==> src/rtl/rr_arb_pkg.sv <==
// Shared types and constants for the four-requester round-robin grant arbiter.
package rr_arb_pkg;

    localparam int N_REQ = 4;
    localparam int IDX_W = 2;

    typedef enum logic {
        IDLE  = 1'b0,
        GRANT = 1'b1
    } state_t;

    // Why a grant ended; done wins over a request drop, which wins over the hold limit.
    typedef enum logic [1:0] {
        REL_NONE    = 2'd0,
        REL_DONE    = 2'd1,
        REL_DROP    = 2'd2,
        REL_TIMEOUT = 2'd3
    } rel_cause_t;

endpackage

==> src/rtl/rr_pick.sv <==
// Combinational round-robin winner select: rotate by ptr, find first, un-rotate.
module rr_pick
    import rr_arb_pkg::*;
(
    input  logic [N_REQ-1:0] req,
    input  logic [IDX_W-1:0] ptr,
    output logic [IDX_W-1:0] winner,
    output logic             any
);

    logic [N_REQ-1:0] rot;
    logic [IDX_W-1:0] off;

    always_comb begin
        rot = '0;
        for (int i = 0; i < N_REQ; i++) begin
            rot[i] = req[IDX_W'(i) + ptr];
        end
    end

    // Scan downward so the lowest asserted offset from ptr is the one kept.
    always_comb begin
        off = '0;
        for (int i = N_REQ - 1; i >= 0; i--) begin
            if (rot[i]) begin
                off = IDX_W'(i);
            end
        end
    end

    assign winner = off + ptr;
    assign any    = |req;

endmodule

==> src/rtl/rr_grant_arbiter.sv <==
// Round-robin arbiter feeding a 2-to-4 enable decoder; grants are held until
// done, request drop or hold limit, always followed by a one-cycle idle gap.
//
// state | meaning
// IDLE  | no owner, decoder disabled; next edge grants the round-robin winner
// GRANT | owner drives decoder; released on done, request drop or hold limit
module rr_grant_arbiter
    import rr_arb_pkg::*;
#(
    parameter int CNT_W    = 8,
    parameter int MAX_HOLD = 16
)
(
    input  logic             clk,
    input  logic             rst,
    input  logic [N_REQ-1:0] req,
    input  logic             done,
    output logic [IDX_W-1:0] grant_idx,
    output logic             grant_valid,
    output logic             timeout
);

    localparam logic [CNT_W-1:0] HOLD_LAST = CNT_W'(MAX_HOLD - 1);
    localparam logic [CNT_W-1:0] CNT_MAX   = '1;

    state_t           state_q, state_d;
    logic [IDX_W-1:0] ptr_q, ptr_d;
    logic [CNT_W-1:0] hold_cnt, hold_d;
    logic [IDX_W-1:0] idx_d;
    logic             valid_d;
    logic             to_d;
    logic [IDX_W-1:0] winner;
    logic             any;
    rel_cause_t       cause;

    rr_pick u_pick (
        .req    (req),
        .ptr    (ptr_q),
        .winner (winner),
        .any    (any)
    );

    always_ff @(posedge clk or posedge rst) begin
        if (rst) begin
            state_q     <= IDLE;
            ptr_q       <= '0;
            hold_cnt    <= '0;
            grant_idx   <= '0;
            grant_valid <= 1'b0;
            timeout     <= 1'b0;
        end else begin
            state_q     <= state_d;
            ptr_q       <= ptr_d;
            hold_cnt    <= hold_d;
            grant_idx   <= idx_d;
            grant_valid <= valid_d;
            timeout     <= to_d;
        end
    end

    always_comb begin
        state_d = state_q;
        ptr_d   = ptr_q;
        hold_d  = hold_cnt;
        idx_d   = grant_idx;
        valid_d = grant_valid;
        to_d    = 1'b0;
        cause   = REL_NONE;
        case (state_q)
            IDLE: begin
                if (any) begin
                    idx_d   = winner;
                    valid_d = 1'b1;
                    hold_d  = '0;
                    state_d = GRANT;
                end
            end
            GRANT: begin
                if (done) begin
                    cause = REL_DONE;
                end else if (!req[grant_idx]) begin
                    cause = REL_DROP;
                end else if ((MAX_HOLD != 0) && (hold_cnt == HOLD_LAST)) begin
                    cause = REL_TIMEOUT;
                end
                if (hold_cnt != CNT_MAX) begin
                    hold_d = hold_cnt + 1'b1;
                end
                // grant_idx is left as-is on release; the decoder is disabled anyway.
                if (cause != REL_NONE) begin
                    valid_d = 1'b0;
                    ptr_d   = grant_idx + 1'b1;
                    state_d = IDLE;
                    to_d    = (cause == REL_TIMEOUT);
                end
            end
        endcase
    end

endmodule

==> config.mk <==
export PLATFORM = asap7
export DESIGN_NAME = rr_grant_arbiter
export DESIGN_NICKNAME = d
export VERILOG_FILES = /design/src/rtl/rr_arb_pkg.sv /design/src/rtl/rr_pick.sv /design/src/rtl/rr_grant_arbiter.sv
export SDC_FILE = /design/constraint.sdc
export NUM_CORES = 1
export LEC_CHECK = 0
export BUFFER_PORTS_ARGS = -buffer_cell BUFx2_ASAP7_75t_R
export CAP_MARGIN = 20
export CORE_MARGIN = 2
export CORE_UTILIZATION = 58
export CORNER = BC
export CTS_CLUSTER_DIAMETER = 5
export CTS_CLUSTER_SIZE = 8
export DETAILED_ROUTE_END_ITERATION = 8
export GPL_ROUTABILITY_DRIVEN = 0
export PLACE_DENSITY = 0.89
export REMOVE_ABC_BUFFERS = 1
export SYNTH_ARGS = -nofsm -noshare
export SYNTH_HDL_FRONTEND = slang
export SYNTH_HIERARCHICAL = 1
export SYNTH_MINIMUM_KEEP_SIZE = 0
export SYNTH_SLANG_ARGS = --single-unit
==> constraint.sdc <==
# times in ps, capacitances in fF
create_clock -name clk -period 190 [get_ports clk]
set_input_delay 19 -clock clk [delete_from_list [all_inputs] [get_ports clk]]
set_output_delay 19 -clock clk [all_outputs]
set_load 10 [all_outputs]
## Word-level counts from Yosys, hierarchy flattened

Cells that the tools add are included.
W data, S select, Z words.

| operators by class | value |
|---|---|
| reduce and logical (&&, ||, !) cells | 6 |
| mux-type cells | 29 |
| add/sub/neg operators | 6 |
| order comparisons | 5 |
| bitwise operators | 1 |
| equality and inequality tests | 6 |

Operator list:

| operator | count |
|---|---|
| $mux W2 | 8 |
| $mux W8 | 2 |
| $pmux W8 S2 | 1 |
| $lt A2 B3 Y1 const B | 5 |
| $mux W1 | 11 |
| $bmux W1 S2 | 5 |
| $add A8 B1 Y8 const B | 1 |
| $eq A8 B4 Y1 const B | 1 |
| $ne A8 B8 Y1 const B | 1 |
| $reduce_and A2 Y1 | 4 |
| $add A2 B2 Y2 const A | 2 |
| $ne A2 B1 Y1 const B | 2 |
| $pmux W1 S2 | 2 |
| $reduce_or A4 Y1 | 1 |
| $add A1 B2 Y2 const A | 1 |
| $add A2 B1 Y2 const B | 1 |
| $add A2 B2 Y2 | 1 |
| $eq A2 B2 Y1 const B | 1 |
| $ne A2 B2 Y1 const B | 1 |
| $reduce_bool A2 Y1 | 1 |
| $not A1 Y1 | 1 |

| storage, ports and cells | value |
|---|---|
| bits in registers | 15 |
| bits of input ports | 7 |
| word-level logic and storage cells | 59 |

## Logic depth before layout (Yosys ltp)

Gate-level depths: netlist (run 1).

| depth | value |
|---|---|
| depth after elaboration | 8 |
| gate-level depth with buffers | 7 |
| depth with buffers taken out | 7 |

## Hierarchy

Netlist (run 1), hierarchy kept.

Modules (own cells, without submodules):

| module | cells an instance | area an instance (sq um) | instances | seq. area each (sq um) |
|---|---|---|---|---|
| rr_grant_arbiter | 91 | 13.603 | 1 | 5.686 |
| rr_pick | 17 | 1.633 | 1 | 0.000 |

## Worst setup path before layout (run 1)

No wires, ideal clock.

| path | value |
|---|---|
| kind | reg-to-reg |
| start | register grant_idx[1] |
| end | register ptr_q[0] |
| slack | -4.4 ps |
| required time | 175.3 ps |
| clock period less this slack | 194.4 ps |
| path buffers | 0 |
| cell stages (with the launch flop) | 5 |
| library setup time | 14.7 ps |
| data arrival time | 179.7 ps |
| cell sequence | DFFASRHQNx1 > INVx1 > AO211x2 > AND3x1 > AO211x2 |

| between the ends | value |
|---|---|
| word-level cells in the longest chain between the ends | 7 |

Ends and longest elaborated chain:

| element | line | source |
|---|---|---|
| from (decl) | rr_grant_arbiter.sv:18 | `output logic [IDX_W-1:0] grant_idx,` |
| from (signal assigned) | rr_grant_arbiter.sv:55 | `grant_idx <= idx_d;` |
| $bmux W1 S2 | rr_grant_arbiter.sv:81 | `end else if (!req[grant_idx]) begin` |
| $mux W1 (implied by the code) | rr_grant_arbiter.sv:81 |  |
| $mux W2 | rr_grant_arbiter.sv:81 |  |
| $mux W2 | rr_grant_arbiter.sv:79 | `if (done) begin` |
| $mux W2 | rr_grant_arbiter.sv:69 | `case (state_q)` |
| $reduce_bool A2 Y1 | rr_grant_arbiter.sv:90 | `if (cause != REL_NONE) begin` |
| $reduce_and A2 Y1 (no source line) | - |  |
| to (signal assigned) | rr_grant_arbiter.sv:53 | `ptr_q <= ptr_d;` |
| to (decl) | rr_grant_arbiter.sv:27 | `logic [IDX_W-1:0] ptr_q, ptr_d;` |

Every way passes these cells. The select of a mux whose other input is x is not followed.
A chain may end at the register's enable or synchronous reset.

## Worst setup path after layout (run 1)

| path | value |
|---|---|
| start | register hold_cnt[0] |
| end | register hold_cnt[4] |

| between the ends | value |
|---|---|
| word-level cells in the longest chain between the ends | 3 |
| elaborated cells between the ends (all ways) | 6 |

Ends and longest elaborated chain:

| element | line | source |
|---|---|---|
| from (decl) | rr_grant_arbiter.sv:28 | `logic [CNT_W-1:0] hold_cnt, hold_d;` |
| from (signal assigned) | rr_grant_arbiter.sv:54 | `hold_cnt <= hold_d;` |
| $add A8 B1 Y8 / $ne A8 B8 Y1 (equally long branches) | rr_grant_arbiter.sv:87, rr_grant_arbiter.sv:86 |  |
| $mux W8 / $ne A2 B1 Y1 (equally long branches) | - |  |
| $pmux W8 S2 / $reduce_and A2 Y1 (equally long branches) | - |  |

Several ways; a longest one is shown, not always the timed one. The select of a mux whose other input is x is not followed.

==> flow_summary.ini, run 1 <==
[floorplanning]
start_util_pct = 62.4
core_area_um2 = 24.4
fp-row-count = 18
die_w_um = 9.13
die_y_um = 9.13
io_pins = 11
dieArea_um2 = 83.3

[worst_setup_path]
startpoint = hold_cnt[0]$_DFFE_PP0P_
critPathCaptureType = register
worst-r2r-cell-count = 4
worst_ep_required_time_ps = 208
start_kind = register
arrival_ps = 202
crit_fanout = 7
critPathKind = register to register
r2r-start = hold_cnt[0]$_DFFE_PP0P_

[routing]
wirelength_um = 270
route.m4.wl_um = 26
first_iter_violations = 21
drt_pre_antenna_iters = 3
num_vias = 1109
wl_per_cell_um = 1.52
drc = 0
ant_nets = 0
viasPerCell = 6.23
routed-wl-m3_um = 140
wl_m2_um = 84

[sta]
fin_ws_ps = 5.66
fin_crit_sh_pct = 97.0
fmax_ghz = 5.42
post-route-min-period_ps = 184
whs_ps = 4.39
final-setup-viol-count = 0
tightest_slew_ps = 90.2
hold_viol = 0
finalMaxSlewViolations = 0
skew_ps = 2.13
rsz0062_at_grt = no
max-slew-margin-rel_pct = 71.8

[final_layout]
areaGrowthSynthToFinish_pct = 20.7
antenna_cells = 0
postLayoutCellArea_um2 = 18.4
nets = 150
drive_gt1_share_pct = 35.9
fin_util_pct = 75.3
fill_cells = 130

[yosys]
ys_seq_area_share_pct = 37.3
synth-simple-area-share_pct = 19.0
synth_adder_area_share_pct = 0
ys_warn_count = 33
syn_area_per_cell_um2 = 0.141
synth_area_um2 = 15.2
ys_ff_latch = 15
async_flop_share_pct = 100
synth_compound_area_share_pct = 28.4
synth_cells = 108
ys.flop_type = DFFASRHQNx1
synth_cell_types = 33
synth_comb_area_leader = compound AO/OA/AOI/OAI gates
synth_xor_area_share_pct = 5.26

[clocking]
cts.sinks = 15
cts-root-buf = BUFx2
htree_num_levels = 1
cts_tree = built
clkLatencyLatePin_ps = 32
cts-buffers-inserted = 3
cts_resized = 0
ctsHoldBuffers = 0
cts_buffer_depth = 2
clk_transition_reported_paths_ps = 20
cts_setup_buffers = 0

[global_routing]
grt_max_degree = 16
overflow = 0
grt_pass1_vias = 1041
grtUsageTotal_pct = 4.06
grt_pass1_wl_um = 450

[power_and_ir_drop]
ir_drop_v = 0.0195
p_per_area_nw_per_um2 = 38000
p_leak_uw = 0.00900

[placement]
dp_hpwl_um = 222
place_area_um2 = 18.1
place.port_buffers = 10
post-place-ws_ps = 9.34

[run]
drv_cap = 0

[hold_path]
hp-class = primary input to asynchronous set/reset pin

[status]
outcome = finished clean
## cell type report
cell class / instances / area, µm² / share of cell area (%)
Multi-Input combinational cell: 68 / 8.03 / 43.7
Sequential cell: 15 / 5.69 / 30.9
Timing Repair Buffer: 23 / 1.87 / 10.2
Tap cell: 36 / 1.05 / 5.71
Inverter: 17 / 0.802 / 4.36
Tie cell: 15 / 0.656 / 3.57
Clock buffer: 4 / 0.292 / 1.59
## sequential cells by signal, summed over array words and instances (netlist names)
signal,cells
timeout,1
ptr_q,2
grant_valid,1
hold_cnt,8
state_q,1
grant_idx,2
## kinds of logic after synthesis
family	count (synthesis)
other cells	1
flops	15
xor+xnor	5
compound gates	32
buf+inv	24
simple gates	31
## per-layer routing
metal  GRT usage (%)  part of all wire [%]  vias to the layer above
M3              8.61                    52                       74
M7                 0                     0                        -
M5              2.53                   6.7                        0
M4             0.708                   9.6                       11
M1                 -                     -                      433
M2              7.82                    31                      591
M6                 0                     0                        0
## cell usage in the layout (no fill, tap or decap)
cell and n:
OAI21x1 4, DFFASRHQNx1 15, OAI22x1 5, AO221x1 1
OR4x2 1, AO211x2 3, BUFx3 13, AND3x1 4
OR4x1 3, AOI21x1 1, AND4x1 2, AO21x1 5
OR2x2 2, AND2x2 4, INVx4 1, BUFx2 14
NOR2x1 5, INVx2 1, XNOR2x2 4, OA211x2 2
AOI22x1 3, AND5x1 1, OR3x1 4, OA21x2 4
TIEHIx1 15, XOR2x2 1, NAND2x1 3, OR5x1 2
AOI211x1 2, OA222x2 1, AO22x1 1, INVx1 15
## cell usage after synthesis (2+ instances only)
master / instances / share of area [%]
OA211x2: 2 / 1.5
OR4x1: 3 / 2.0
INVx1: 15 / 4.3
OAI22x1: 5 / 4.8
AOI211x1: 2 / 2.3
AND3x1: 4 / 2.3
AOI22x1: 3 / 2.9
AO211x2: 3 / 4.6
AND4x1: 2 / 1.3
OR3x1: 4 / 2.3
NAND2x1: 3 / 1.7
OA21x2: 4 / 2.7
NOR2x1: 5 / 2.9
OAI21x1: 4 / 3.1
AO21x1: 5 / 2.9
BUFx6f: 2 / 1.9
OR2x2: 2 / 1.1
DFFASRHQNx1: 15 / 37
XNOR2x2: 4 / 4.2
BUFx2: 4 / 1.9
AND2x2: 4 / 2.3
OR5x1: 2 / 1.5
## worst max-delay path, cell delays in order, from the launching register on
cell         delay (ps)
DFFASRHQNx1          51
OR4x1                31
OR5x1                33
AO21x1               37
OAI22x1              17
## through the flow
step	total power [µW]	TNS (ps)	std cells
2_1_floorplan	545	-66.5	115
3_3_place_gp	622	0	174
3_5_place_dp	635	0	174
4_1_cts	698	0	178
5_1_grt	720	0	178
6_report	698	0	178
## power breakdown
group | switching (µW) | total (µW) | internal (µW)
combinational | 246 | 443 | 197
sequential | 33.6 | 189 | 155
clock | 38.0 | 66.1 | 28.1
## path summary, 6_finish.rpt
check                                                 to  slack, ps
worst max-delay path             hold_cnt[4]$_DFFE_PP0P_          6
worst min-delay path             grant_valid$_DFFE_PP0P_          4
worst max register to register   hold_cnt[4]$_DFFE_PP0P_          6
worst min register to register   hold_cnt[7]$_DFFE_PP0P_         51
max in group asynchronous       grant_idx[0]$_DFFE_PP0P_        169
min in group clk                       timeout$_DFF_PP0_          5
Note: power is estimated with default switching activity, not from simulation.
==> run 2: changes to the inputs <==
- CORE_ASPECT_RATIO: unset -> 1.1
==> run 2 against run 1 <==
Non-clock buffer count stayed put; fmax is 3.0% higher; hold slack worse by 0.88 ps; critical path depth stayed put; die area hardly changed; combinational power hardly changed; count of clock-buffer cells in the layout stayed put; sequential power hardly changed; sequential share of layout area is 0.36 points lower; flip-flop and latch count stayed put; via count is 0.36% higher; critical endpoint unchanged.
==> flow_summary.ini, run 2 (synthesis results as in run 1) <==
[final_layout]
largest_register_ff_count = 8
layout_common_cells = 15 x INVx1, 15 x DFFASRHQNx1, 15 x TIEHIx1, 13 x BUFx2, 13 x BUFx3
postLayoutCellArea_um2 = 18.6
regMostFlops = hold_cnt
drive_gt1_share_pct = 35.9
reg_top3 = hold_cnt x8, grant_idx x2, ptr_q x2
antenna_cells = 0
nets = 150
final_cells = 180
areaGrowthSynthToFinish_pct = 22.1

[power_and_ir_drop]
p_sw_share_pct = 43.6
ir_drop_v = 0.0175
p_leak_uw = 0.00913
power_uw = 725
p_per_area_nw_per_um2 = 39000
p_seq_share_pct = 25.6
p_int_uw = 409
switchingPower_uw = 316
combPwrFrac_pct = 61.3
clockPowerShare_pct = 13.1

[routing]
drt_pre_antenna_iters = 3
wirelength_um = 269
wl_per_cell_um = 1.49
num_vias = 1113
ant_nets = 0
drc = 0
viasPerCell = 6.18
first_iter_violations = 54

[worst_setup_path]
crit_fanout = 7
regToRegEndpoint = hold_cnt[4]$_DFFE_PP0P_
critPathKind = register to register
worst_ep_required_time_ps = 208
critPathCaptureType = register
r2r_slack_ps = 11
start_kind = register
r2r-start = hold_cnt[3]$_DFFE_PP0P_
arrival_ps = 197
worst-r2r-cell-count = 4

[sta]
max-slew-margin-rel_pct = 71.9
setup_tns_ps = 0
skew_ps = 2.12
hold_viol = 0
fin_crit_sh_pct = 94.2
final-setup-viol-count = 0
finalMaxSlewViolations = 0
tightest_slew_ps = 89.8
rsz0062_at_grt = no
fmax_ghz = 5.59
post-route-min-period_ps = 179

[placement]
place_area_um2 = 18.2
dp_hpwl_um = 216
place.port_buffers = 10
dp_cells = 176

[clocking]
cts_setup_buffers = 0
cts-buffers-inserted = 3
cts_tree = built
cts.sinks = 15
htree_num_levels = 1
clkLatencyLatePin_ps = 32
cts-root-buf = BUFx2
cts_buffer_depth = 2
ctsHoldBuffers = 0
cts_resized = 0
clk_transition_reported_paths_ps = 20

[floorplanning]
die_w_um = 8.89
core_area_um2 = 24.7
fp-row-count = 19
dieArea_um2 = 83.3
start_util_pct = 61.8
die_y_um = 9.38
io_pins = 11

[status]
outcome = finished clean

[hold_path]
hp-class = primary input to asynchronous set/reset pin

[global_routing]
grt_pass1_wl_um = 467
grt_max_degree = 16
overflow = 0
grtUsageTotal_pct = 4.26
grt_pass1_vias = 1076

[run]
drv_cap = 0
==> run 2: cell count changes in the layout (fill, tap and decap cells not counted) <==
| cell | change |
|---|---|
| BUFx12 | +1 |
| BUFx2 | -1 |
==> run 2: how the worst max path moves through the flow <==
stage                             from                      end  slack [ps]
2_1_floorplan  hold_cnt[0]$_DFFE_PP0P_  hold_cnt[1]$_DFFE_PP0P_          -9
3_3_place_gp                    req[2]  hold_cnt[6]$_DFFE_PP0P_          16
3_5_place_dp                    req[2]  hold_cnt[3]$_DFFE_PP0P_          12
4_1_cts        hold_cnt[3]$_DFFE_PP0P_  hold_cnt[5]$_DFFE_PP0P_          12
5_1_grt        hold_cnt[3]$_DFFE_PP0P_  hold_cnt[6]$_DFFE_PP0P_           6
6_report       hold_cnt[3]$_DFFE_PP0P_  hold_cnt[4]$_DFFE_PP0P_          11
==> run 2: routing by layer <==
metal  track usage, %  routed length [µm]  vias to the layer above
M7                  0                   0                        -
M6                  0                   0                        0
M5               2.26                  19                        0
M4               1.19                  21                       19
M3               9.44                 143                       55
M2               7.68                  84                      606
M1                  -                   -                      433
==> run 2: final cells by class <==
class	instances	area [µm²]
Multi-Input combinational cell	68	8.03
Fill cell	126	6.05
Sequential cell	15	5.69
Timing Repair Buffer	23	1.87
Tap cell	38	1.11
Inverter	17	0.802
Tie cell	15	0.656
Clock buffer	4	0.452
==> run 2: through the flow <==
stage | worst slack (ps) | utilization (%) | hold WS (ps)
6_report | 11.0 | 75.5 | 3.51
5_1_grt | 5.65 | 75.5 | 4.52
2_1_floorplan | -8.93 | - | 24.5
3_5_place_dp | 11.9 | 73.6 | 41.1
3_3_place_gp | 15.9 | 73.6 | 40.2
4_1_cts | 12.0 | 75.5 | 4.32
==> run 2: critical path, stage by stage (launching register included) <==
cell         delay (ps)
DFFASRHQNx1          46
OR4x1                31
OR5x1                33
AO21x1               37
OAI22x1              16
==> run 2: power groups by stage <==
stage	Sequential (µW)	Combinational [µW]	Clock [µW]
after floorplan	226	318	0
after global routing	189	462	98.3
final	186	444	95.2
after detailed placement	189	442	0
after global placement	188	434	0
after CTS	186	444	95.1
==> run 3: changes to the inputs <==
- CORE_MARGIN: 2 -> unset
- TNS_END_PERCENT: unset -> 30
==> run 3 against run 2 <==
Sequential power barely moved; die area fell by 39%; global-route usage rose by 2.4 points; final cell count rose by 0.56%; worst setup slack got worse by 1.5 ps; hold slack improved by 0.62 ps; final area fell by 0.39%; sequential share of layout area rose by 0.12 points; routed wire length fell by 3.7%; critical endpoint is now hold_cnt[5]$_DFFE_PP0P_; highest routed layer unchanged.
==> flow_summary.ini, run 3 (synthesis results as in run 1) <==
[routing]
wirelength_um = 259
ant_nets = 0
drc = 0
viasPerCell = 6.15
first_iter_violations = 14
drt_pre_antenna_iters = 2
num_vias = 1114
wl_per_cell_um = 1.43

[worst_setup_path]
path_cells = OR4x1, OR5x1, AO21x1, OAI22x1
cp_slowest_cell = DFFASRHQNx1
worst_ep_required_time_ps = 209
max_stage_delay_ps = 45
crit_fanout = 7
critPathKind = register to register
arrival_ps = 200
start_kind = register
critPathCaptureType = register

[floorplanning]
die_y_um = 7.38
die_w_um = 6.89
io_pins = 11
dieArea_um2 = 50.8
core_area_um2 = 24.9
start_util_pct = 61.1
fp-row-count = 19

[clocking]
cts_resized = 0
ctsHoldBuffers = 0
cts_setup_buffers = 0
cts-buffers-inserted = 3
cts_buffer_depth = 2
cts.sinks = 15
clkLatencyLatePin_ps = 31
clk_transition_reported_paths_ps = 19
htree_num_levels = 1
cts-root-buf = BUFx2
cts_tree = built

[final_layout]
reg_top3 = hold_cnt x8, grant_idx x2, ptr_q x2
nets = 151
drive_gt1_share_pct = 36.4
fin_util_pct = 74.3
largest_register_ff_count = 8
regMostFlops = hold_cnt
antenna_cells = 0
postLayoutCellArea_um2 = 18.5
layout_common_cells = 15 x INVx1, 15 x DFFASRHQNx1, 15 x TIEHIx1, 14 x BUFx2, 14 x BUFx3
areaGrowthSynthToFinish_pct = 21.6

[sta]
hold_viol = 0
finalMaxSlewViolations = 0
fmax_ghz = 5.54
fin_crit_sh_pct = 95.0
post-route-min-period_ps = 181
skew_ps = 2.02
rsz0062_at_grt = no
max-slew-margin-rel_pct = 72.3
final-setup-viol-count = 0
tightest_slew_ps = 88.8
fin_ws_ps = 9.49

[global_routing]
grt_max_degree = 16
m4_usage_pct = 0.638
grtUsagem2_pct = 13.0
grt_pass1_vias = 1083
grt_pass1_wl_um = 442
busiest_layer = M3
use_m3_pct = 15.5
grtUsageTotal_pct = 6.65
overflow = 0

[status]
outcome = finished clean

[placement]
post-place-ws_ps = 11.1
dp_hpwl_um = 208
place_area_um2 = 18.2
place.port_buffers = 10

[run]
drv_cap = 0

[power_and_ir_drop]
p_leak_uw = 0.00901
ir_drop_v = 0.0192
p_per_area_nw_per_um2 = 37600
power_uw = 697

[hold_path]
hp-class = primary input to asynchronous set/reset pin
-- run 3: changes by cell type in the layout (fill, tap and decap cells not counted), sizes merged --
cell / before / now
BUF: 27 / 28
-- run 3: critical path: cells and delay by family (launching register included) --
family	cells	cell delay, ps
AO/OA/AOI/OAI	2	56
AND/OR/NAND/NOR	2	67
flip-flops	1	45
-- run 3: path summary, 6_finish.rpt --
check / from / end / slack [ps] / cells after the start
hold reg to reg: hold_cnt[7]$_DFFE_PP0P_ / hold_cnt[7]$_DFFE_PP0P_ / 45 / 1
max in group asynchronous: rst / timeout$_DFF_PP0_ / 170 / 2
min in group clk: done / timeout$_DFF_PP0_ / 6 / 3
setup / recovery: hold_cnt[2]$_DFFE_PP0P_ / hold_cnt[5]$_DFFE_PP0P_ / 9 / 4
setup reg to reg: hold_cnt[2]$_DFFE_PP0P_ / hold_cnt[5]$_DFFE_PP0P_ / 9 / 4
hold / removal: rst / hold_cnt[5]$_DFFE_PP0P_ / 4 / 2
-- run 3: area by class of cell --
type	instances	area, µm²
repair buffers	24	1.95
multi-input cells	68	8.03
flip-flops and latches	15	5.69
fillers	116	6.40
clock buffers	4	0.292
well taps	38	1.11
inverters	17	0.802
tie cells	15	0.656
-- run 3: per-stage QoR --
stage          instances  hold WS (ps)  setup TNS, ps
6_report             181          4.13              0
5_1_grt              181          4.67              0
4_1_cts              181          4.41              0
3_5_place_dp         177          40.6              0
3_3_place_gp         177          40.1              0
2_1_floorplan        115          24.5          -66.5
-- run 3: per-layer routing --
layer | routed length (µm) | up-vias | share of wire, %
M1 | - | 435 | -
M2 | 91 | 609 | 35
M3 | 142 | 58 | 55
M4 | 12 | 12 | 4.6
M5 | 12 | 0 | 4.6
M6 | 0 | 0 | 0
M7 | 0 | - | 0
-- run 3: report_power, final --
part | leakage (µW) | internal (µW) | switching [µW]
registers | 0.00165 | 155 | 30.4
clock network | 0.000174 | 28.1 | 37.2
logic | 0.00718 | 197 | 248
